This run uses the IHP SG13G2 PDK with a modified .lib file. The gates' delay, capacitance and power values were changed, so the results differ from those of the original IHP SG13G2. The other PDK files (.lef, .gds, wire RC) are unchanged.

`src/rtl/framebuffer_scanout.sv`:
```
// Scans a 1-bpp word-organised frame buffer out as a raster with sync and data-enable.
// Two-stage output pipeline: read issue -> word load/shift -> registered video outputs.
module framebuffer_scanout #(
  parameter int unsigned H_ACTIVE = 800,
  parameter int unsigned H_FP     = 40,
  parameter int unsigned H_SYNC   = 48,
  parameter int unsigned H_BP     = 40,
  parameter int unsigned V_ACTIVE = 480,
  parameter int unsigned V_FP     = 13,
  parameter int unsigned V_SYNC   = 3,
  parameter int unsigned V_BP     = 29
) (
  input  logic        clk_i,
  input  logic        reset_i,
  input  logic        load_i,
  output logic        rd_en_o,
  output logic [15:0] rd_address_o,
  input  logic [15:0] rd_data_i,
  output logic        pixel_o,
  output logic        de_o,
  output logic        hsync_o,
  output logic        vsync_o,
  output logic        frame_done_o
);

  localparam int unsigned HTotal = H_ACTIVE + H_FP + H_SYNC + H_BP;
  localparam int unsigned VTotal = V_ACTIVE + V_FP + V_SYNC + V_BP;

  localparam logic [10:0] HAct    = 11'(H_ACTIVE);
  localparam logic [10:0] VAct    = 11'(V_ACTIVE);
  localparam logic [10:0] HLast   = 11'(HTotal - 1);
  localparam logic [10:0] VLast   = 11'(VTotal - 1);
  localparam logic [10:0] HsStart = 11'(H_ACTIVE + H_FP);
  localparam logic [10:0] HsEnd   = 11'(H_ACTIVE + H_FP + H_SYNC);
  localparam logic [10:0] VsStart = 11'(V_ACTIVE + V_FP);
  localparam logic [10:0] VsEnd   = 11'(V_ACTIVE + V_FP + V_SYNC);
  localparam logic [15:0] Wpl     = 16'(H_ACTIVE / 16);

  typedef enum logic [0:0] {StWait, StRun} state_e;

  state_e      state_q, state_d;
  logic [10:0] h_q, h_d, v_q, v_d;
  logic [15:0] line_base_q, line_base_d;
  logic        rd_en_d;
  logic [15:0] rd_address_d;
  logic        h_last, v_last, run;

  // Stage-1 video flags; ld1_q marks the cycle rd_data_i carries a fresh word.
  logic        de1_q, hs1_q, vs1_q, fd1_q, ld1_q;
  logic        de1_d, hs1_d, vs1_d, fd1_d;
  logic [15:0] shift_q, shift_d;
  logic        pixel_d;

  assign h_last = (h_q == HLast);
  assign v_last = (v_q == VLast);
  assign run    = (state_q == StRun);

  always_comb begin
    state_d     = state_q;
    h_d         = h_q;
    v_d         = v_q;
    line_base_d = line_base_q;
    unique case (state_q)
      StWait: begin
        h_d         = '0;
        v_d         = '0;
        line_base_d = '0;
        if (!load_i) state_d = StRun;
      end
      StRun: begin
        if (h_last) begin
          h_d = '0;
          if (v_last) begin
            v_d         = '0;
            line_base_d = '0;
            if (load_i) state_d = StWait;
          end else begin
            v_d = v_q + 11'd1;
            if (v_q < VAct) line_base_d = line_base_q + Wpl;
          end
        end else begin
          h_d = h_q + 11'd1;
        end
      end
      default: state_d = StWait;
    endcase
  end

  // Read strobe is registered from next-state counters so it lines up with (h,v) in cycle t.
  always_comb begin
    rd_en_d      = (state_d == StRun) && (h_d < HAct) && (v_d < VAct) && (h_d[3:0] == 4'd0);
    rd_address_d = rd_en_d ? (line_base_d + {9'd0, h_d[10:4]}) : rd_address_o;
  end

  always_comb begin
    de1_d   = run && (h_q < HAct) && (v_q < VAct);
    hs1_d   = !(run && (h_q >= HsStart) && (h_q < HsEnd));
    vs1_d   = !(run && (v_q >= VsStart) && (v_q < VsEnd));
    fd1_d   = run && h_last && v_last;
    shift_d = ld1_q ? rd_data_i : {shift_q[14:0], 1'b0};
    // shift_q[14] is the bit after the one presented last cycle.
    pixel_d = de1_q && (ld1_q ? rd_data_i[15] : shift_q[14]);
  end

  always_ff @(posedge clk_i) begin
    if (reset_i) begin
      state_q      <= StWait;
      h_q          <= '0;
      v_q          <= '0;
      line_base_q  <= '0;
      rd_en_o      <= 1'b0;
      rd_address_o <= '0;
      de1_q        <= 1'b0;
      hs1_q        <= 1'b1;
      vs1_q        <= 1'b1;
      fd1_q        <= 1'b0;
      ld1_q        <= 1'b0;
      shift_q      <= '0;
      pixel_o      <= 1'b0;
      de_o         <= 1'b0;
      hsync_o      <= 1'b1;
      vsync_o      <= 1'b1;
      frame_done_o <= 1'b0;
    end else begin
      state_q      <= state_d;
      h_q          <= h_d;
      v_q          <= v_d;
      line_base_q  <= line_base_d;
      rd_en_o      <= rd_en_d;
      rd_address_o <= rd_address_d;
      de1_q        <= de1_d;
      hs1_q        <= hs1_d;
      vs1_q        <= vs1_d;
      fd1_q        <= fd1_d;
      ld1_q        <= rd_en_o;
      shift_q      <= shift_d;
      pixel_o      <= pixel_d;
      de_o         <= de1_q;
      hsync_o      <= hs1_q;
      vsync_o      <= vs1_q;
      frame_done_o <= fd1_q;
    end
  end

endmodule
```
`config.mk`:
```
export PLATFORM = ihp-sg13g2
export DESIGN_NAME = framebuffer_scanout
export DESIGN_NICKNAME = d
export VERILOG_FILES = /design/src/rtl/framebuffer_scanout.sv
export SDC_FILE = /design/constraint.sdc
export NUM_CORES = 1
export LEC_CHECK = 0
export ABC_AREA = 1
export BUFFER_PORTS_ARGS = -buffer_cell sg13g2_buf_2
export CORE_UTILIZATION = 30
export DETAILED_ROUTE_END_ITERATION = 8
export HOLD_SLACK_MARGIN = 0.1
export LIB_FILES = /design/modified/sg13g2_stdcell_typ_1p20V_25C.lib
export PLACE_DENSITY_LB_ADDON = 0.08
export RECOVER_POWER = 50
export SYNTH_ARGS = -nofsm -noshare
export SYNTH_HDL_FRONTEND = slang
export SYNTH_SLANG_ARGS = --single-unit
```
`constraint.sdc`:
```
create_clock -name clk_i -period 6.15 [get_ports clk_i]
set_clock_uncertainty 0.15 [all_clocks]
set_input_delay 0.615 -clock clk_i [delete_from_list [all_inputs] [get_ports clk_i]]
set_output_delay 0.615 -clock clk_i [all_outputs]
set_load 0.1 [all_outputs]
```
`ihp-sg13g2_excerpts/config.mk`:
```
# Excerpt of ihp-sg13g2/config.mk
# A value set with ?= is a default, which the design's own settings replace.
export DONT_USE_CELLS += \
sg13g2_lgcp_1 \
sg13g2_sighold \
sg13g2_slgcp_1 \
sg13g2_dfrbp_2
export CORE_MARGIN ?= 17.5
export PLACE_DENSITY ?= 0.65
export MIN_ROUTING_LAYER    ?= Metal2
export MAX_ROUTING_LAYER    ?= Metal5
```
`ihp-sg13g2_excerpts/tech.lef`:
```
# Excerpt of ihp-sg13g2/lef/sg13g2_tech.lef
LAYER Metal1
  TYPE ROUTING ;
  DIRECTION HORIZONTAL ;
  PITCH 0.42 ;
  WIDTH 0.16 ;
END Metal1
LAYER Metal2
  TYPE ROUTING ;
  DIRECTION VERTICAL ;
  PITCH 0.48 ;
  WIDTH 0.20 ;
END Metal2
LAYER Metal3
  TYPE ROUTING ;
  DIRECTION HORIZONTAL ;
  PITCH 0.42 ;
  WIDTH 0.20 ;
END Metal3
LAYER Metal4
  TYPE ROUTING ;
  DIRECTION VERTICAL ;
  PITCH 0.48 ;
  WIDTH 0.20 ;
END Metal4
LAYER Metal5
  TYPE ROUTING ;
  DIRECTION HORIZONTAL ;
  PITCH 0.42 ;
  WIDTH 0.20 ;
END Metal5
# Excerpt of ihp-sg13g2/lef/sg13g2_stdcell.lef
SITE CoreSite
  CLASS CORE ;
  SIZE 0.48 BY 3.78 ;
END CoreSite
```
`ihp-sg13g2_excerpts/setRC.tcl`:
```
# Excerpt of ihp-sg13g2/setRC.tcl
# kohm/um and pF/um, for estimates until the routed wires are extracted.
set_layer_rc -layer Metal2 -resistance 2.53519E-03 -capacitance 1.69121E-04
set_layer_rc -layer Metal3 -resistance 1.54329E-03 -capacitance 1.82832E-04
set_layer_rc -layer Metal4 -resistance 6.31424E-04 -capacitance 1.66454E-04
set_layer_rc -layer Metal5 -resistance 6.84051E-04 -capacitance 8.57431E-05
set_wire_rc -signal -resistance 2.07259E-03 -capacitance 1.73072E-04
set_wire_rc -clock -resistance 2.48603E-03 -capacitance 1.44812E-04
```
`ihp-sg13g2_excerpts/modified/cells.lib`:
```
/* modified .lib: these are not the original PDK's values */
/* An excerpt, not the whole library; the values are the modified ones that the flow read. It holds,
   for a selection of cell families, the type with the most total area after synthesis of run 1. It
   also covers part of the worst setup path after layout of run 1. Some of that path's arcs have
   their delay table, with only the index points near the path's slews and loads. Of an arc's
   conditions, only those that set its delay on the path are kept. Further tables are examples, with
   their first few index points only. Other cells, attributes and tables are omitted. */
/* /design/modified/sg13g2_stdcell_typ_1p20V_25C.lib (modified) */
library (sg13g2_stdcell_typ_1p20V_25C) {
  delay_model : table_lookup;
  capacitive_load_unit (1,pf);
  leakage_power_unit : "1pW";
  time_unit : "1ns";
  voltage_unit : "1V";
  input_threshold_pct_fall : 50;
  input_threshold_pct_rise : 50;
  nom_voltage : 1.2;
  output_threshold_pct_fall : 50;
  output_threshold_pct_rise : 50;
  slew_lower_threshold_pct_fall : 20;
  slew_lower_threshold_pct_rise : 20;
  slew_upper_threshold_pct_fall : 80;
  slew_upper_threshold_pct_rise : 80;
  power_lut_template (POWER_7x7ds1) {
    variable_1 : input_transition_time;
    variable_2 : total_output_net_capacitance;
  }
  lu_table_template (TIMING_DELAY_7x7ds1) {
    variable_1 : input_net_transition;
    variable_2 : total_output_net_capacitance;
  }
  power_lut_template (passive_POWER_7x1ds1) {
    variable_1 : input_transition_time;
  }
  cell (sg13g2_a21oi_1) {
    area : 9.072;
    cell_leakage_power : 50.3699;
    pin (Y) {
      direction : "output";
      function : "!((A1*A2)+B1)";
      timing () {
        related_pin : "A1";
        timing_sense : negative_unate;
        timing_type : combinational;
        cell_rise (TIMING_DELAY_7x7ds1) {
          index_1 ("0.0186, 0.0966, 0.174");
          index_2 ("0.001, 0.0234, 0.039");
          values ( \
            "0.0661434, 0.251971, 0.378918", \
            "0.102433, 0.297738, 0.425283", \
            "0.122299, 0.336217, 0.465385" \
          );
        }
      }
    }
    pin (A1) {
      direction : "input";
      capacitance : 0.0029235;
    }
    pin (A2) {
      direction : "input";
      capacitance : 0.00295801;
    }
    pin (B1) {
      direction : "input";
      capacitance : 0.00279194;
    }
  }
  cell (sg13g2_and3_1) {
    area : 12.7008;
    cell_leakage_power : 111.463;
    pin (X) {
      direction : "output";
      function : "(A*B*C)";
      timing () {
        related_pin : "A";
        timing_sense : positive_unate;
        timing_type : combinational;
        cell_rise (TIMING_DELAY_7x7ds1) {
          index_1 ("0.0186, 0.0966");
          index_2 ("0.001, 0.0234, 0.039");
          values ( \
            "0.13575, 0.249917, 0.316301", \
            "0.183767, 0.298705, 0.365524" \
          );
        }
      }
    }
    pin (A) {
      direction : "input";
      capacitance : 0.00337251;
    }
    pin (B) {
      direction : "input";
      capacitance : 0.00334417;
    }
    pin (C) {
      direction : "input";
      capacitance : 0.0033549;
    }
  }
  cell (sg13g2_buf_1) {
    area : 7.2576;
    cell_leakage_power : 80.5314;
    pin (X) {
      direction : "output";
      function : "A";
      timing () {
        related_pin : "A";
        timing_sense : positive_unate;
        timing_type : combinational;
        cell_rise (TIMING_DELAY_7x7ds1) {
          index_1 ("0.0186, 0.0966");
          index_2 ("0.039, 0.0648, 0.108");
          values ( \
            "0.144591, 0.210045, 0.319382", \
            "0.175516, 0.240868, 0.350372" \
          );
        }
      }
    }
    pin (A) {
      direction : "input";
      capacitance : 0.00291977;
    }
  }
  cell (sg13g2_dfrbpq_1) {
    area : 48.9888;
    cell_leakage_power : 449.254;
    pin (Q) {
      direction : "output";
      function : "IQ";
      timing () {
        related_pin : "CLK";
        timing_sense : non_unate;
        timing_type : rising_edge;
        cell_rise (TIMING_DELAY_7x7ds1) {
          index_1 ("0.0186, 0.0966");
          index_2 ("0.001, 0.0234, 0.039");
          values ( \
            "0.251662, 0.356705, 0.426444", \
            "0.312152, 0.41812, 0.488046" \
          );
        }
      }
    }
    pin (CLK) {
      direction : "input";
      capacitance : 0.00368367;
      internal_power () {
        rise_power (passive_POWER_7x1ds1) {
          index_1 ("0.0186, 0.0966, 0.174");
          values ( \
            "0.0135876, 0.0131124, 0.0131449" \
          );
        }
      }
    }
    pin (D) {
      direction : "input";
      capacitance : 0.00188809;
    }
    pin (RESET_B) {
      direction : "input";
      capacitance : 0.00676526;
    }
    ff (IQ,IQN) {
      clear : "RESET_B'";
      clocked_on : "CLK";
      next_state : "D";
    }
  }
  cell (sg13g2_inv_1) {
    area : 5.4432;
    cell_leakage_power : 28.3514;
    pin (Y) {
      direction : "output";
      function : "!(A)";
      internal_power () {
        related_pin : "A";
        rise_power (POWER_7x7ds1) {
          index_1 ("0.0186, 0.0966, 0.174");
          index_2 ("0.001, 0.0234");
          values ( \
            "0.00264196, 0.0033974", \
            "0.00264118, 0.00297688", \
            "0.00296044, 0.00287996" \
          );
        }
      }
    }
    pin (A) {
      direction : "input";
      capacitance : 0.0040431;
    }
  }
  cell (sg13g2_inv_4) {
    area : 10.8864;
    pin (Y) {
      direction : "output";
      function : "!(A)";
      timing () {
        related_pin : "A";
        timing_sense : negative_unate;
        timing_type : combinational;
        cell_rise (TIMING_DELAY_7x7ds1) {
          index_1 ("0.0186, 0.0966");
          index_2 ("0.001, 0.0936");
          values ( \
            "0.0223914, 0.113109", \
            "0.0416284, 0.169944" \
          );
        }
      }
    }
    pin (A) {
      direction : "input";
      capacitance : 0.0158218;
    }
  }
  cell (sg13g2_nand2_1) {
    area : 7.2576;
    pin (Y) {
      direction : "output";
      function : "!(A*B)";
      timing () {
        related_pin : "B";
        timing_sense : negative_unate;
        timing_type : combinational;
        cell_fall (TIMING_DELAY_7x7ds1) {
          index_1 ("0.0966, 0.174");
          index_2 ("0.0234, 0.039");
          values ( \
            "0.237686, 0.33052", \
            "0.282757, 0.380163" \
          );
        }
      }
    }
    pin (A) {
      direction : "input";
      capacitance : 0.0041846;
    }
    pin (B) {
      direction : "input";
      capacitance : 0.00431827;
    }
  }
  cell (sg13g2_nand2_2) {
    area : 10.8864;
    cell_leakage_power : 85.1154;
    pin (Y) {
      direction : "output";
      function : "!(A*B)";
    }
    pin (A) {
      direction : "input";
      capacitance : 0.00810785;
    }
    pin (B) {
      direction : "input";
      capacitance : 0.00828404;
    }
  }
  cell (sg13g2_nor2_1) {
    area : 7.2576;
    cell_leakage_power : 56.388;
    pin (Y) {
      direction : "output";
      function : "!(A+B)";
      internal_power () {
        related_pin : "B";
        rise_power (POWER_7x7ds1) {
          index_1 ("0.0186, 0.0966, 0.174");
          index_2 ("0.001, 0.0234");
          values ( \
            "0.00229732, 0.00272701", \
            "0.00221153, 0.00246651", \
            "0.00237001, 0.00244376" \
          );
        }
      }
    }
    pin (A) {
      direction : "input";
      capacitance : 0.00431777;
    }
    pin (B) {
      direction : "input";
      capacitance : 0.00414507;
    }
  }
  cell (sg13g2_nor2_2) {
    area : 10.8864;
    pin (Y) {
      direction : "output";
      function : "!(A+B)";
      timing () {
        related_pin : "B";
        timing_sense : negative_unate;
        timing_type : combinational;
        cell_fall (TIMING_DELAY_7x7ds1) {
          index_1 ("0.0966, 0.174");
          index_2 ("0.0234, 0.039, 0.0648");
          values ( \
            "0.0818268, 0.102874, 0.133427", \
            "0.106092, 0.133014, 0.16954" \
          );
        }
      }
    }
    pin (A) {
      direction : "input";
      capacitance : 0.00824071;
    }
    pin (B) {
      direction : "input";
      capacitance : 0.00795813;
    }
  }
  cell (sg13g2_nor2b_2) {
    area : 12.7008;
    pin (Y) {
      direction : "output";
      function : "!(A+!B_N)";
      timing () {
        related_pin : "A";
        timing_sense : negative_unate;
        timing_type : combinational;
        cell_fall (TIMING_DELAY_7x7ds1) {
          index_1 ("0.0186, 0.0966, 0.174, 0.3294");
          index_2 ("0.001, 0.0468");
          values ( \
            "0.0188491, 0.0716392", \
            "0.0369378, 0.115067", \
            "0.046456, 0.147726", \
            "0.0581578, 0.196694" \
          );
        }
      }
    }
    pin (A) {
      direction : "input";
      capacitance : 0.00805374;
    }
    pin (B_N) {
      direction : "input";
      capacitance : 0.00380627;
    }
  }
  cell (sg13g2_o21ai_1) {
    area : 9.072;
    cell_leakage_power : 93.7136;
    pin (Y) {
      direction : "output";
      function : "!((A1+A2)*B1)";
      timing () {
        related_pin : "A1";
        timing_sense : negative_unate;
        timing_type : combinational;
        cell_rise (TIMING_DELAY_7x7ds1) {
          index_1 ("0.0186, 0.0966, 0.174");
          index_2 ("0.001, 0.0234, 0.039");
          values ( \
            "0.0962518, 0.322023, 0.476617", \
            "0.137302, 0.368686, 0.523688", \
            "0.163993, 0.408622, 0.564191" \
          );
        }
      }
    }
    pin (A1) {
      direction : "input";
      capacitance : 0.00394471;
    }
    pin (A2) {
      direction : "input";
      capacitance : 0.0039085;
    }
    pin (B1) {
      direction : "input";
      capacitance : 0.00375527;
    }
  }
  cell (sg13g2_tiehi) {
    area : 7.2576;
    cell_leakage_power : 28.4524;
    pin (L_HI) {
      direction : "output";
      function : "1";
    }
  }
  cell (sg13g2_xnor2_1) {
    area : 14.5152;
    cell_leakage_power : 111.017;
    pin (Y) {
      direction : "output";
      function : "!(A^B)";
      timing () {
        related_pin : "B";
        timing_sense : positive_unate;
        timing_type : combinational;
        when : "A";
        cell_rise (TIMING_DELAY_7x7ds1) {
          index_1 ("0.0186, 0.0966, 0.174");
          index_2 ("0.001, 0.0234, 0.039");
          values ( \
            "0.0578611, 0.114662, 0.151048", \
            "0.0852814, 0.143363, 0.180088", \
            "0.103427, 0.162268, 0.199169" \
          );
        }
      }
      timing () {
        related_pin : "B";
        timing_sense : non_unate;
        timing_type : combinational;
        cell_rise (TIMING_DELAY_7x7ds1) {
          index_1 ("0.0186, 0.0966, 0.174");
          index_2 ("0.001, 0.0234");
          values ( \
            "0.040069, 0.153178", \
            "0.0641232, 0.18379", \
            "0.079209, 0.212922" \
          );
        }
      }
    }
    pin (A) {
      direction : "input";
      capacitance : 0.00809538;
    }
    pin (B) {
      direction : "input";
      capacitance : 0.00732717;
    }
  }
}
```
(results with the modified .lib)
# Word-level counts from Yosys, hierarchy flattened
# Cells that the tools add are included.
# W data, S select, Z words.
word_totals:
  reg_bits: 81
  inputBits: 19
  out_inout_bits: 22
  word_cells: 65
classes:
  addsub: 4
  magnitude_cmp: 8
  n_eq_ne: 2
  n_mux: 15
  bitwise: 2
  n_reduce_logical: 16
ops:
  columns: ["cell", "count"]
  rows:
  - ["$mux W16", 3]
  - ["$pmux W11 S2", 2]
  - ["$lt A11 B10 Y1 const B", 3]
  - ["$lt A11 B9 Y1 const B", 3]
  - ["$mux W11", 3]
  - ["$pmux W16 S2", 1]
  - ["$add A11 B1 Y11 const B", 2]
  - ["$eq A11 B10 Y1 const B", 2]
  - ["$add A16 B6 Y16 const B", 1]
  - ["$add A16 B7 Y16", 1]
  - ["$mux W15", 1]
  - ["$logic_and A1 B1 Y1", 12]
  - ["$ge A11 B10 Y1 const B", 1]
  - ["$ge A11 B9 Y1 const B", 1]
  - ["$logic_not A4 Y1", 1]
  - ["$mux W1", 4]
  - ["$logic_not A1 Y1", 2]
  - ["$not A1 Y1", 2]
  - ["$pmux W1 S2", 1]
  - ["$reduce_or A2 Y1", 1]

# Depth between registers and ports, before layout
# Gate-level depths: netlist of run 1.
depth:
  depth_word: 7
  mapped_depth: 23
  ltp_nobuf: 23

# Least setup slack after synthesis of run 1
# No wires, ideal clock.
synth_path:
  path_type: "register to register"
  startpoint: "register h_q[0]"
  endpoint: "register rd_address_o[15]"
  arrival_time_ns: 2.620
  slack_ns: 3.187
  stages_incl_launch_ff: 23
  path_buffers: 0
  period_less_slack_ns: 2.963
  path_cell_list: "dfrbpq_1 nand2_2 nor2b_2 nand2_2 nor3_2 inv_4 nor2_2 and2_2 nand2_2 nor2b_2 nand2_2 nor2b_2 nand2_2 nor2b_2 nand2_2 inv_2 nor2_2 nor3_2 nand2_2 nor3_2 xnor2_1 nor2b_1 nor2b_1"
synth_via:
  elab_chain_cells: 7
synth_rtl:
  columns: ["element", "line_no", "rtl"]
  rows:
  - ["start: declaration", "42", "logic [10:0] h_q, h_d, v_q, v_d;"]
  - ["start signal: assignment", "108", "h_q <= '0;"]
  - ["start signal: assignment", "126", "h_q <= h_d;"]
  - ["$add A11 B1 Y11 / $eq A11 B10 Y1 (equally long branches)", "82, 54", null]
  - ["$mux W11", "71", "if (h_last) begin"]
  - ["$pmux W11 S2", "63", "unique case (state_q)"]
  - ["$lt A11 B10 Y1", "91", "rd_en_d = (state_d == StRun) && (h_d < HAct) && (v_d < VAct) && (h_d[3:0] == 4'd0);"]
  - ["$logic_and A1 B1 Y1 (3 in a row)", "91", null]
  - ["end signal: assignment", "130", "rd_address_o <= rd_address_d;"]
  - ["end: declaration", "17", "output logic [15:0] rd_address_o,"]
# Parallel ways exist; a longest one is shown, timed or not.
# A chain may end at the register's enable or synchronous reset.

# Worst setup path after layout of run 1
layout_path:
  startpoint: "register h_q[0]"
  endpoint: "register rd_address_o[14]"
# The elaborated chain is that of the path after synthesis.

# The excerpt's cells in the synthesized netlist of run 1
synth_cells_by_type:
  columns: ["cell", "count", "total_area_um2"]
  rows:
  - ["dfrbpq_1", 81, 3968.1]
  - ["nor2_1", 130, 943.5]
  - ["inv_1", 52, 283.0]
  - ["xnor2_1", 19, 275.8]
  - ["a21oi_1", 20, 181.4]
  - ["nor2b_2", 13, 165.1]
  - ["nand2_2", 13, 141.5]
  - ["nand2_1", 17, 123.4]
  - ["o21ai_1", 11, 99.8]
  - ["buf_1", 11, 79.8]
  - ["nor2_2", 5, 54.4]
  - ["and3_1", 2, 25.4]
  - ["inv_4", 2, 21.8]
  - ["tiehi", 1, 7.3]
  - ["other types (15)", 124, 1242.8]
  - ["all cells", 501, 7613.2]

# Worst setup path after layout of run 1, arc by arc
# Extracted parasitics: loads include the wires, and delays are computed at the effective capacitance, not at the whole load.
layout_launch:
  path_type: "register to register"
  launch_clk_at_ns: 0.3021
layout_path_arcs:
  columns: ["cell", "pins", "edge_in_out", "input_wire_delay_ns", "in_slew_ns", "load_cap_pF", "arc_delay_ns"]
  rows:
  - ["dfrbpq_1", "CLK -> Q", "rise -> rise", 0.0000, 0.0272, 0.0157, 0.3272]
  - ["nand2_1", "B -> Y", "rise -> fall", 0.0002, 0.1158, 0.0255, 0.2612]
  - ["nor3_2", "B -> Y", "fall -> rise", 0.0002, 0.2244, 0.0177, 0.1824]
  - ["nand2_2", "B -> Y", "rise -> fall", 0.0003, 0.1494, 0.0369, 0.2359]
  - ["nor2_1", "B -> Y", "fall -> rise", 0.0011, 0.1915, 0.0145, 0.1649]
  - ["nor2_2", "B -> Y", "rise -> fall", 0.0001, 0.1489, 0.0310, 0.1102]
  - ["inv_4", "A -> Y", "fall -> rise", 0.0003, 0.0777, 0.0195, 0.0607]
  - ["buf_1", "A -> X", "rise -> rise", 0.0001, 0.0484, 0.0465, 0.1749]
  - ["nor3_1", "A -> Y", "rise -> fall", 0.0010, 0.1769, 0.0168, 0.1296]
  - ["xnor2_1", "B -> Y", "fall -> rise", 0.0002, 0.0891, 0.0132, 0.1266]
  - ["nor2b_2", "B_N -> Y", "rise -> rise", 0.0001, 0.1377, 0.0091, 0.1447]
  - ["nor2b_2", "A -> Y", "rise -> fall", 0.0001, 0.0564, 0.0203, 0.0549]
  - ["nor2b_2", "A -> Y", "fall -> rise", 0.0002, 0.0458, 0.0088, 0.0583]
  - ["nor2b_2", "A -> Y", "rise -> fall", 0.0001, 0.0533, 0.0132, 0.0440]
  - ["nor3_2", "C -> Y", "fall -> rise", 0.0001, 0.0378, 0.0151, 0.1092]
  - ["nor2b_2", "A -> Y", "rise -> fall", 0.0002, 0.1222, 0.0237, 0.0825]
  - ["nor4_2", "D -> Y", "fall -> rise", 0.0002, 0.0602, 0.0243, 0.2039]
  - ["nand2_2", "A -> Y", "rise -> fall", 0.0002, 0.2476, 0.0340, 0.2683]
  - ["nor3_1", "C -> Y", "fall -> rise", 0.0005, 0.2228, 0.0080, 0.1656]
  - ["xnor2_1", "B -> Y", "rise -> rise", 0.0000, 0.1553, 0.0049, 0.1092]
  - ["nor2b_1", "A -> Y", "rise -> fall", 0.0000, 0.0764, 0.0050, 0.0470]
  - ["nor2b_1", "A -> Y", "fall -> rise", 0.0000, 0.0308, 0.0026, 0.0457]
layout_capture:
  arrival_time_ns: 3.4141
  t_required_ns: 6.1118
  slack_ns: 2.6978

(results with the modified .lib)
==> metrics, run 1 <==
Final Worst Setup Slack=2.70 ns; Hold Path Cell Cnt=1; Placeable Area=24,600 µm²; register area share after synthesis=0.521; synthesized-area fraction occupied by and/or/nand/nor cells=0.332; relative slew slack=0.833; capturing element type of the critical path=flip-flop; Post-route DRC=0; number of rows created at floorplan=41; leading area contributor after synthesis=dfrbpq_1; source-to-sink clock delay at the later pin of the worst-skew pair=0.30 ns; die footprint=37,800 µm²; tap cell count=0; most used flip-flop cell after synthesis=dfrbpq_1; Distinct cells, synth=29; Power per Cell Area=189 nW/µm²; logic depth of the worst register-to-register path=21; maximum number of pins on one net before global-route repair=17; global-route wire length before repair=22,000 µm; critical path required time=6.11 ns; clock-pin slew on the worst setup and hold paths=0.03 ns; leading cell types in the layout, fill and taps excluded=nor2_1 (130), dfrbpq_1 (81), tiehi (81); clk root buf=buf_8; fraction of the mapped netlist area in compound gates=0.0400; Final Critical Period=3.45 ns; Data arrival, critical path=3.41 ns; Ports=41; multiplexer area fraction after synthesis=0; Post-Route Setup TNS=0 ns; layout-stage area growth over the synthesis result=23.1%; Post-CTS Resized=0; detail-routed net length per standard cell=20.4 µm; Port-buffer cells=40; pins over their fanout limit=1; CTS tree=built; Lkg Pwr=507 nW; post-cts hold buffer count=0; #FFs+latches synth=81; vias per cell=5.01; average size of a mapped cell=15.2 µm²; Critical Setup Path Class=flip-flop to flip-flop; post-CTS setup buffers=0; Tightest Hold Check Type=flip-flop to flip-flop; Routability Congestion=0.476; Metal4 routed wirelength=107 µm; clk sink count=81; maximum number of buffers from clock root to sink=2; number of nets in the layout=664; unrepaired setup endpoints after global routing=false; combined global-route utilization of all metal layers=0.0521; main combinational cell family by area after synthesis=simple AND/OR/NAND/NOR gates; synth top area cells=dfrbpq_1 (52%), nor2_1 (12%), nor3_1 (7.3%), inv_1 (3.7%), xnor2_1 (3.6%); Yosys warnings=1; most common cell after layout, fill and taps aside=nor2_1; violated checks=fanout limit; WL Metal3=6290 µm; initial antenna violation count=0; Max-Cap Viols=0; number of buffers inserted during clock tree synthesis=17; Highest Clock Rate=290 MHz; synthesized-area fraction occupied by xor and xnor cells=0.0439; width of the chip=194 µm; number of DRC markers in iteration 0=81; number of detailed-route iterations in the first pass=4; number of inserted diodes=0; height of the die=194 µm; Worst Max-Slew Pin Slew=0.419 ns; share of the synthesized area in the top cell type=0.521; result of the run=finished, violations left; Metal2 WL=7040 µm; max-slew violations=0; highest fanout seen on the critical path=8; CP startpoint kind=flip-flop; total grt overflow=0; pre-CTS worst setup slack=2.74 ns; Starting Density=0.309; maximum resistive drop on vdd=0.00178 V; number of levels in the clock H-tree=4; routed vias=3,295; Setup-failing EPs final=0; number of nets with antenna violations after detailed routing=0; DP Wirelength=10,600 µm; vias in the first global route=3,569; synthesized netlist cell count=501; netlist area before placement=7610 µm²; overall routed net length=13,400 µm; share of post-route cells with drive strength above 1=0.132; final critical-path share of the clock period=0.561; count of final hold-check violations=0
-- final cells by class --
class	instances	area, µm²
Tie cell	81	588
Sequential cell	81	3970
Clock inverter	15	81.6
Clock buffer	17	749
Fill cell	1638	15300
Timing Repair Buffer	58	452
Inverter	63	370
Multi-Input combinational cell	343	3160
-- critical path: stages (launching register included) --
cell	delay, ns
dfrbpq_1	0.33
nand2_1	0.26
nor3_2	0.18
nand2_2	0.24
nor2_1	0.16
nor2_2	0.11
inv_4	0.06
buf_1	0.17
nor3_1	0.13
xnor2_1	0.13
nor2b_2	0.14
nor2b_2	0.05
nor2b_2	0.06
nor2b_2	0.04
nor3_2	0.11
nor2b_2	0.08
nor4_2	0.20
nand2_2	0.27
nor3_1	0.17
xnor2_1	0.11
nor2b_1	0.05
nor2b_1	0.05
-- Yosys cell counts, types with 2 or more instances --
cell / number
nor2_1: 130
dfrbpq_1: 81
nor3_1: 61
inv_1: 52
nor2b_1: 24
a21oi_1: 20
xnor2_1: 19
nand2_1: 17
nand2_2: 13
nor2b_2: 13
buf_1: 11
o21ai_1: 11
inv_2: 9
nor3_2: 9
nor2_2: 5
nand3_1: 4
nor4_1: 4
xor2_1: 4
and3_1: 2
inv_4: 2
nor4_2: 2
-- path summary, 6_finish.rpt --
| check | from | endpoint | slack (ns) |
|---|---|---|---|
| max | h_q[0] | rd_address_o[14] | 2.70 |
| min | fd1_q | frame_done_o | 0.24 |
| max reg2reg | h_q[0] | rd_address_o[14] | 2.70 |
| min reg2reg | fd1_q | frame_done_o | 0.24 |
-- through the flow --
stage	utilization	total power, W	hold slack, ns	std cells	area [µm²]
3_3_place_gp	0.349	0.000979	0.227	626	8580
5_1_grt	0.381	0.00181	0.248	658	9370
2_1_floorplan	-	0.000958	0.218	581	8190
4_1_cts	0.382	0.00179	0.238	658	9410
6_report	0.381	0.00177	0.238	658	9370
3_5_place_dp	0.349	0.000979	0.226	626	8580
-- report_power, final --
part           total (W)  internal [W]  switching [W]
registers       0.000895      0.000891     0.00000390
clock network   0.000800      0.000576       0.000224
logic          0.0000727     0.0000188      0.0000539
-- per-layer routing --
layer | GRT usage | part of all wire
Metal2 | 0.123 | 0.52
Metal3 | 0.0885 | 0.47
Metal4 | 0 | 0.0080
Metal5 | 0 | 0
-- state kept, by name (all words and copies together), names as in the netlist, 11 cells and up --
signal and flops:
h_q 11, shift_q 15, rd_address_o 16, line_base_q 16
v_q 11
-- kinds of logic (layout without fill, tap and decap cells) --
family	after synthesis	after routing
flip-flops	81	81
buffers and inverters	76	153
AND/OR/NAND/NOR	287	287
XOR/XNOR	23	23
other	1	81
AO/OA/AOI/OAI	33	33
(Power assumes the default switching activity.)
==> run 2: changes to the inputs <==
- clock period: 6.15 -> 3.1 ns (I/O delays scaled with it)
(results with the modified .lib)
==> run 2 against run 1 <==
Net effect: the flow still finishes with violations (fanout limit); global-route usage is essentially flat; via count rose by 4.3%; setup slack got worse by 2.5 ns; wire length up 5.1%; power rose by 100%; final area rose by 8.2%; sequential power up 99%; critical path depth unchanged; clock power increased by 99%; flip-flop and latch count stayed put; critical endpoint is now rd_address_o[15]; largest power group unchanged.
==> metrics, run 2 (synthesis gave the netlist of run 1 again) <==
final critical-path share of the clock period=0.951 (+0.390); source-to-sink clock delay at the later pin of the worst-skew pair=0.31 ns (about the same); total grt overflow=0 (unchanged); routed vias=3,437 (+4.3%); Critical Setup Path Class=flip-flop to flip-flop; relative slew slack=0.829 (-0.00432); maximum number of pins on one net before global-route repair=17 (unchanged); DP Wirelength=11,000 µm (+3.3%); worst hold slack=0.163 ns (-0.0750 ns); vias in the first global route=3,622 (+1.5%); WL Metal3=6300 µm (+0.14%); Lkg Pwr=493 nW (-2.7%); most common cell after layout, fill and taps aside=nor2_1; die footprint=37,800 µm² (unchanged); global-route wire length before repair=21,800 µm (-0.56%); Post-route DRC=0 (unchanged); number of detailed-route iterations in the first pass=4 (unchanged); clk root buf=buf_8; Critical Path Start=h_q[6]; number of buffers inserted during clock tree synthesis=17 (unchanged); Power per Cell Area=349 nW/µm² (+85%); number of nets with antenna violations after detailed routing=0 (unchanged); clk sink count=81 (unchanged); height of the die=194 µm (unchanged); clock-pin slew on the worst setup and hold paths=0.03 ns (about the same); maximum resistive drop on vdd=0.00365 V (+110%); CTS tree=built; Tightest Hold Check Type=input port to flip-flop; max-slew violations=0 (unchanged); Data arrival, critical path=2.92 ns (-0.49 ns); Ports=41 (unchanged); count of final hold-check violations=0 (unchanged); Placement Cell Area=8890 µm² (+3.6%); Metal4 routed wirelength=142 µm (+33%); Setup-failing EPs final=0 (unchanged); layout-stage area growth over the synthesis result=33.2%; violated checks=fanout limit; CP startpoint kind=flip-flop; Final Critical Period=2.95 ns (-0.504 ns); capturing element type of the critical path=flip-flop; Metal2 WL=7670 µm (+9.0%); vias per cell=4.76 (-4.9%); initial antenna violation count=0 (unchanged); number of inserted diodes=0 (unchanged); pins over their fanout limit=1 (unchanged); Starting Density=0.309 (unchanged); result of the run=finished, violations left; Port-buffer cells=40 (unchanged); Max-Cap Viols=0 (unchanged); share of post-route cells with drive strength above 1=0.163 (+0.0312); leading cell types in the layout, fill and taps excluded=nor2_1 (127), tiehi (81), buf_1 (81); number of nets in the layout=728 (+9.6%); critical path required time=3.07 ns (-3.04 ns); number of levels in the clock H-tree=4 (unchanged); detail-routed net length per standard cell=19.5 µm (-4.3%); tap cell count=0 (unchanged); overall routed net length=14,100 µm (+5.1%); source of the worst register-to-register timing path=h_q[6]; post-route cell area=10,100 µm² (+8.2%); combined global-route utilization of all metal layers=0.0519 (-0.000157); highest fanout seen on the critical path=3 (-5); Worst Max-Slew Pin Slew=0.430 ns (+0.0108 ns); maximum number of buffers from clock root to sink=2 (unchanged); width of the chip=194 µm (unchanged); HP Start=load_i; Placeable Area=24,600 µm² (unchanged); Highest Clock Rate=339 MHz (+17%); largest registers in the final layout=line_base_q x16, rd_address_o x16, shift_q x15; Routability Congestion=0.477 (+0.15%); number of rows created at floorplan=41 (unchanged); number of DRC markers in iteration 0=103 (+27%)
-- run 2: changes by cell type in the layout (fill, tap and decap cells not counted), moves of 4 or more --
cell and change:
buf_1 +40, buf_4 +4, dfrbpq_1 -7, dfrbpq_2 +7, dlygate4sd3_1 +17, nor3_1 -6
nor3_2 +6
-- run 2: what timing repair did --
action	in CTS	in global routing
setup buffers	0	8
hold buffers	17	0
endpoints found under the hold margin	17	0
gates resized for setup	0	23
setup endpoints to repair	0	12
-- run 2: path summary, 6_finish.rpt --
path         slack (ns)  cells past startpoint          endpoint
max                0.15                     21  rd_address_o[15]
min                0.16                      3               run
max reg2reg        0.15                     21  rd_address_o[15]
min reg2reg        0.24                      1      frame_done_o
-- run 2: routing by layer --
metal,part of all wire,vias up,track usage
Metal2,0.54,1416,0.124
Metal5,0,-,0
Metal3,0.45,22,0.0870
Metal1,-,1999,-
Metal4,0.010,0,0
-- run 2: layout make-up --
class                           count  area [µm²]
Multi-Input combinational cell    343        3260
Tie cell                           81         588
Clock buffer                       17         749
Clock inverter                     15        81.6
Inverter                           63         374
Sequential cell                    81        3980
Timing Repair Buffer              122        1100
Fill cell                        1592       14500
-- run 2: power by group --
| part | switching, W | internal, W |
|---|---|---|
| Sequential | 0.00000708 | 0.00177 |
| Combinational | 0.000112 | 0.0000591 |
| Clock | 0.000442 | 0.00114 |
-- run 2: stage by stage --
stage,setup TNS [ns],utilization,std cells,worst slack [ns],power (W)
6_report,0,0.412,722,0.152,0.00353
3_3_place_gp,0,0.361,665,0.0717,0.00195
4_1_cts,0,0.406,714,0.00607,0.00357
3_5_place_dp,0,0.361,665,0.0459,0.00195
5_1_grt,-0.0534,0.412,722,-0.0275,0.00364
2_1_floorplan,0,-,581,0.137,0.00190
-- run 2: worst max-delay path: stages (launching register included) --
cell	delay, ns
dfrbpq_1	0.31
nor3_1	0.20
nand2_2	0.17
nor3_2	0.20
inv_4	0.09
nor2_2	0.07
and2_2	0.20
nand2_2	0.11
nor2b_2	0.10
nand2_2	0.12
nor2b_2	0.08
nand2_2	0.12
nor2b_2	0.09
nand2_2	0.12
inv_2	0.08
nor2_2	0.04
nor3_2	0.10
nand2_2	0.11
nor3_2	0.11
xnor2_1	0.09
nor2b_1	0.04
nor2b_1	0.04
==> run 3: changes to the inputs <==
- CTS_BUF_LIST: default -> sg13g2_buf_8
- REMOVE_ABC_BUFFERS: default -> 1
(results with the modified .lib)
==> run 3 against run 2 <==
Net effect: the run still ends with fanout limit unresolved; cell count is 1.4% lower; die area stayed put; first-iteration DRC count is 17% lower; flip-flop and latch count stayed put; maximum frequency is 0.54% lower; sequential share of layout area is 2.3 points higher.
==> metrics, run 3 (synthesis gave the netlist of run 1 again) <==
source-to-sink clock delay at the later pin of the worst-skew pair=0.23 ns (-0.08 ns); WL Metal3=6130 µm (-2.7%); internal power component=0.00242 W (-19%); Max-Cap Viols=0 (unchanged); maximum resistive drop on vdd=0.00486 V (+33%); number of nets with antenna violations after detailed routing=0 (unchanged); Highest Clock Rate=337 MHz (-0.54%); Ports=41 (unchanged); switching power of the nets=0.000474 W (-16%); Placeable Area=24,600 µm² (unchanged); die footprint=37,800 µm² (unchanged); Worst Max-Slew Pin Slew=0.394 ns (-0.0358 ns); share of post-route cells with drive strength above 1=0.176 (+0.0121); largest registers in the final layout=line_base_q x16, rd_address_o x16, shift_q x15; number of buffers inserted during clock tree synthesis=17 (unchanged); most common cell after layout, fill and taps aside=nor2_1; max-slew violations=0 (unchanged); post-cts hold buffer count=0 (-17); total grt overflow=0 (unchanged); clk root buf=buf_8; initial antenna violation count=0 (unchanged); Routability Congestion=0.470 (-1.5%); leading cell types in the layout, fill and taps excluded=nor2_1 (126), buf_1 (87), tiehi (81); Final Critical Period=2.96 ns (+0.0160 ns); number of rows created at floorplan=41 (unchanged); count of final hold-check violations=0 (unchanged); global-route wire length before repair=22,100 µm (+1.0%); Data arrival, critical path=2.85 ns (-0.07 ns); result of the run=finished, violations left; CTS tree=built; overall routed net length=13,800 µm (-2.2%); Port-buffer cells=40 (unchanged); switching part of the total power=0.164 (+0.00486); Metal4 routed wirelength=132 µm (-7.0%); combined area of the multi-input logic cells=3260 µm² (+0.17%); vias in the first global route=3,729 (+3.0%); Starting Density=0.309 (unchanged); vias per cell=4.85 (+1.8%); relative slew slack=0.843 (+0.0143); instance count after placement with tap cells included=664 (-0.15%); Setup-failing EPs final=0 (unchanged); sequential cell fraction of total power=0.614 (+0.111); Power per Cell Area=302 nW/µm² (-13%); tap cell count=0 (unchanged); DP Wirelength=10,700 µm (-2.5%); number of detailed-route iterations in the first pass=4 (unchanged); maximum number of buffers from clock root to sink=2 (unchanged); Lkg Pwr=498 nW (+0.91%); source of the worst register-to-register timing path=h_q[0]; detail-routed net length per standard cell=19.4 µm (-0.87%); violated checks=fanout limit; capturing element type of the critical path=flip-flop; number of inserted diodes=0 (unchanged); routed vias=3,452 (+0.44%); height of the die=194 µm (unchanged); highest fanout seen on the critical path=7 (+4); clock-pin slew on the worst setup and hold paths=0.03 ns (about the same); worst hold slack=0.136 ns (-0.0269 ns); clk sink count=81 (unchanged); CP startpoint kind=flip-flop; total power=0.00289 W (-18%); share of total power in the clock network=0.331 (-0.118); number of levels in the clock H-tree=4 (unchanged); maximum number of pins on one net before global-route repair=17 (unchanged); Filler Cell Count=1,634 (+2.6%); layout-stage area growth over the synthesis result=25.8%; count of placed standard cells in the final layout, fillers left out=712 (-1.4%); Post-route DRC=0 (unchanged); HP Start=rd_data_i[11]; final critical-path share of the clock period=0.956 (+0.00515); Critical Path Start=h_q[0]; Metal2 WL=7530 µm (-1.8%); number of DRC markers in iteration 0=85 (-17%); pins over their fanout limit=1 (unchanged); unrepaired setup endpoints after global routing=true; number of nets in the layout=718 (-1.4%); FF/Latch Area=3980 µm² (about the same); Tightest Hold Check Type=input port to flip-flop; share of total power in combinational logic=0.055 (+0.006); Critical Setup Path Class=flip-flop to flip-flop; width of the chip=194 µm (unchanged); critical path required time=2.99 ns (-0.08 ns); combined global-route utilization of all metal layers=0.0515 (-0.000392)
-- run 3: worst paths after layout --
path / endpoint / slack, ns / depth (start not counted)
max: rd_address_o[15] / 0.14 / 21
min: shift_q[11] / 0.14 / 3
max reg2reg: rd_address_o[15] / 0.14 / 21
min reg2reg: frame_done_o / 0.24 / 1
-- run 3: area by class of cell --
cell class / count / share of cell area
Sequential cell: 81 / 0.416
Multi-Input combinational cell: 343 / 0.341
Timing Repair Buffer: 112 / 0.0923
Tie cell: 81 / 0.0614
Clock buffer: 17 / 0.0419
Inverter: 63 / 0.0392
Clock inverter: 15 / 0.00852
-- run 3: worst max-delay path: stages (launching register included) --
cell	delay [ns]
dfrbpq_2	0.31
nand2_2	0.11
buf_1	0.11
nor3_2	0.15
nand2_2	0.15
buf_1	0.09
buf_1	0.10
nor4_2	0.19
nand2_2	0.13
nor2_1	0.14
inv_2	0.09
nor3_2	0.12
nor3_1	0.08
nor3_1	0.09
inv_1	0.09
nor3_2	0.13
buf_8	0.10
inv_2	0.04
buf_4	0.09
nor2_1	0.09
a21o_1	0.13
nor2b_1	0.09
-- run 3: repair_timing --
item,CTS,global route
setup buffers,0,16
setup endpoints to repair,0,17
gates resized for setup,0,32
-- run 3: per-stage QoR --
step,worst slack (ns),util,area (µm²),TNS [ns]
2_1_floorplan,0.127,-,8090,0
3_3_place_gp,0.0478,0.360,8880,0
3_5_place_dp,0.0244,0.360,8880,0
4_1_cts,0.00548,0.380,9360,0
5_1_grt,-0.0610,0.389,9580,-0.388
6_report,0.136,0.389,9580,0
-- run 3: power groups by stage --
stage / sequential (W) / clock, W / combinational, W
global placement: 0.00179 / 0 / 0.000158
CTS: 0.00177 / 0.000983 / 0.000159
floorplan: 0.00183 / 0 / 0.0000569
global route: 0.00178 / 0.00103 / 0.000174
finish: 0.00178 / 0.000956 / 0.000159
detailed placement: 0.00179 / 0 / 0.000159
-- run 3: routing by layer --
layer,global-route usage,part of all wire,up-vias
Metal1,-,-,1981
Metal4,0,0.0096,0
Metal2,0.124,0.55,1444
Metal3,0.0858,0.44,27
Metal5,0,0,-
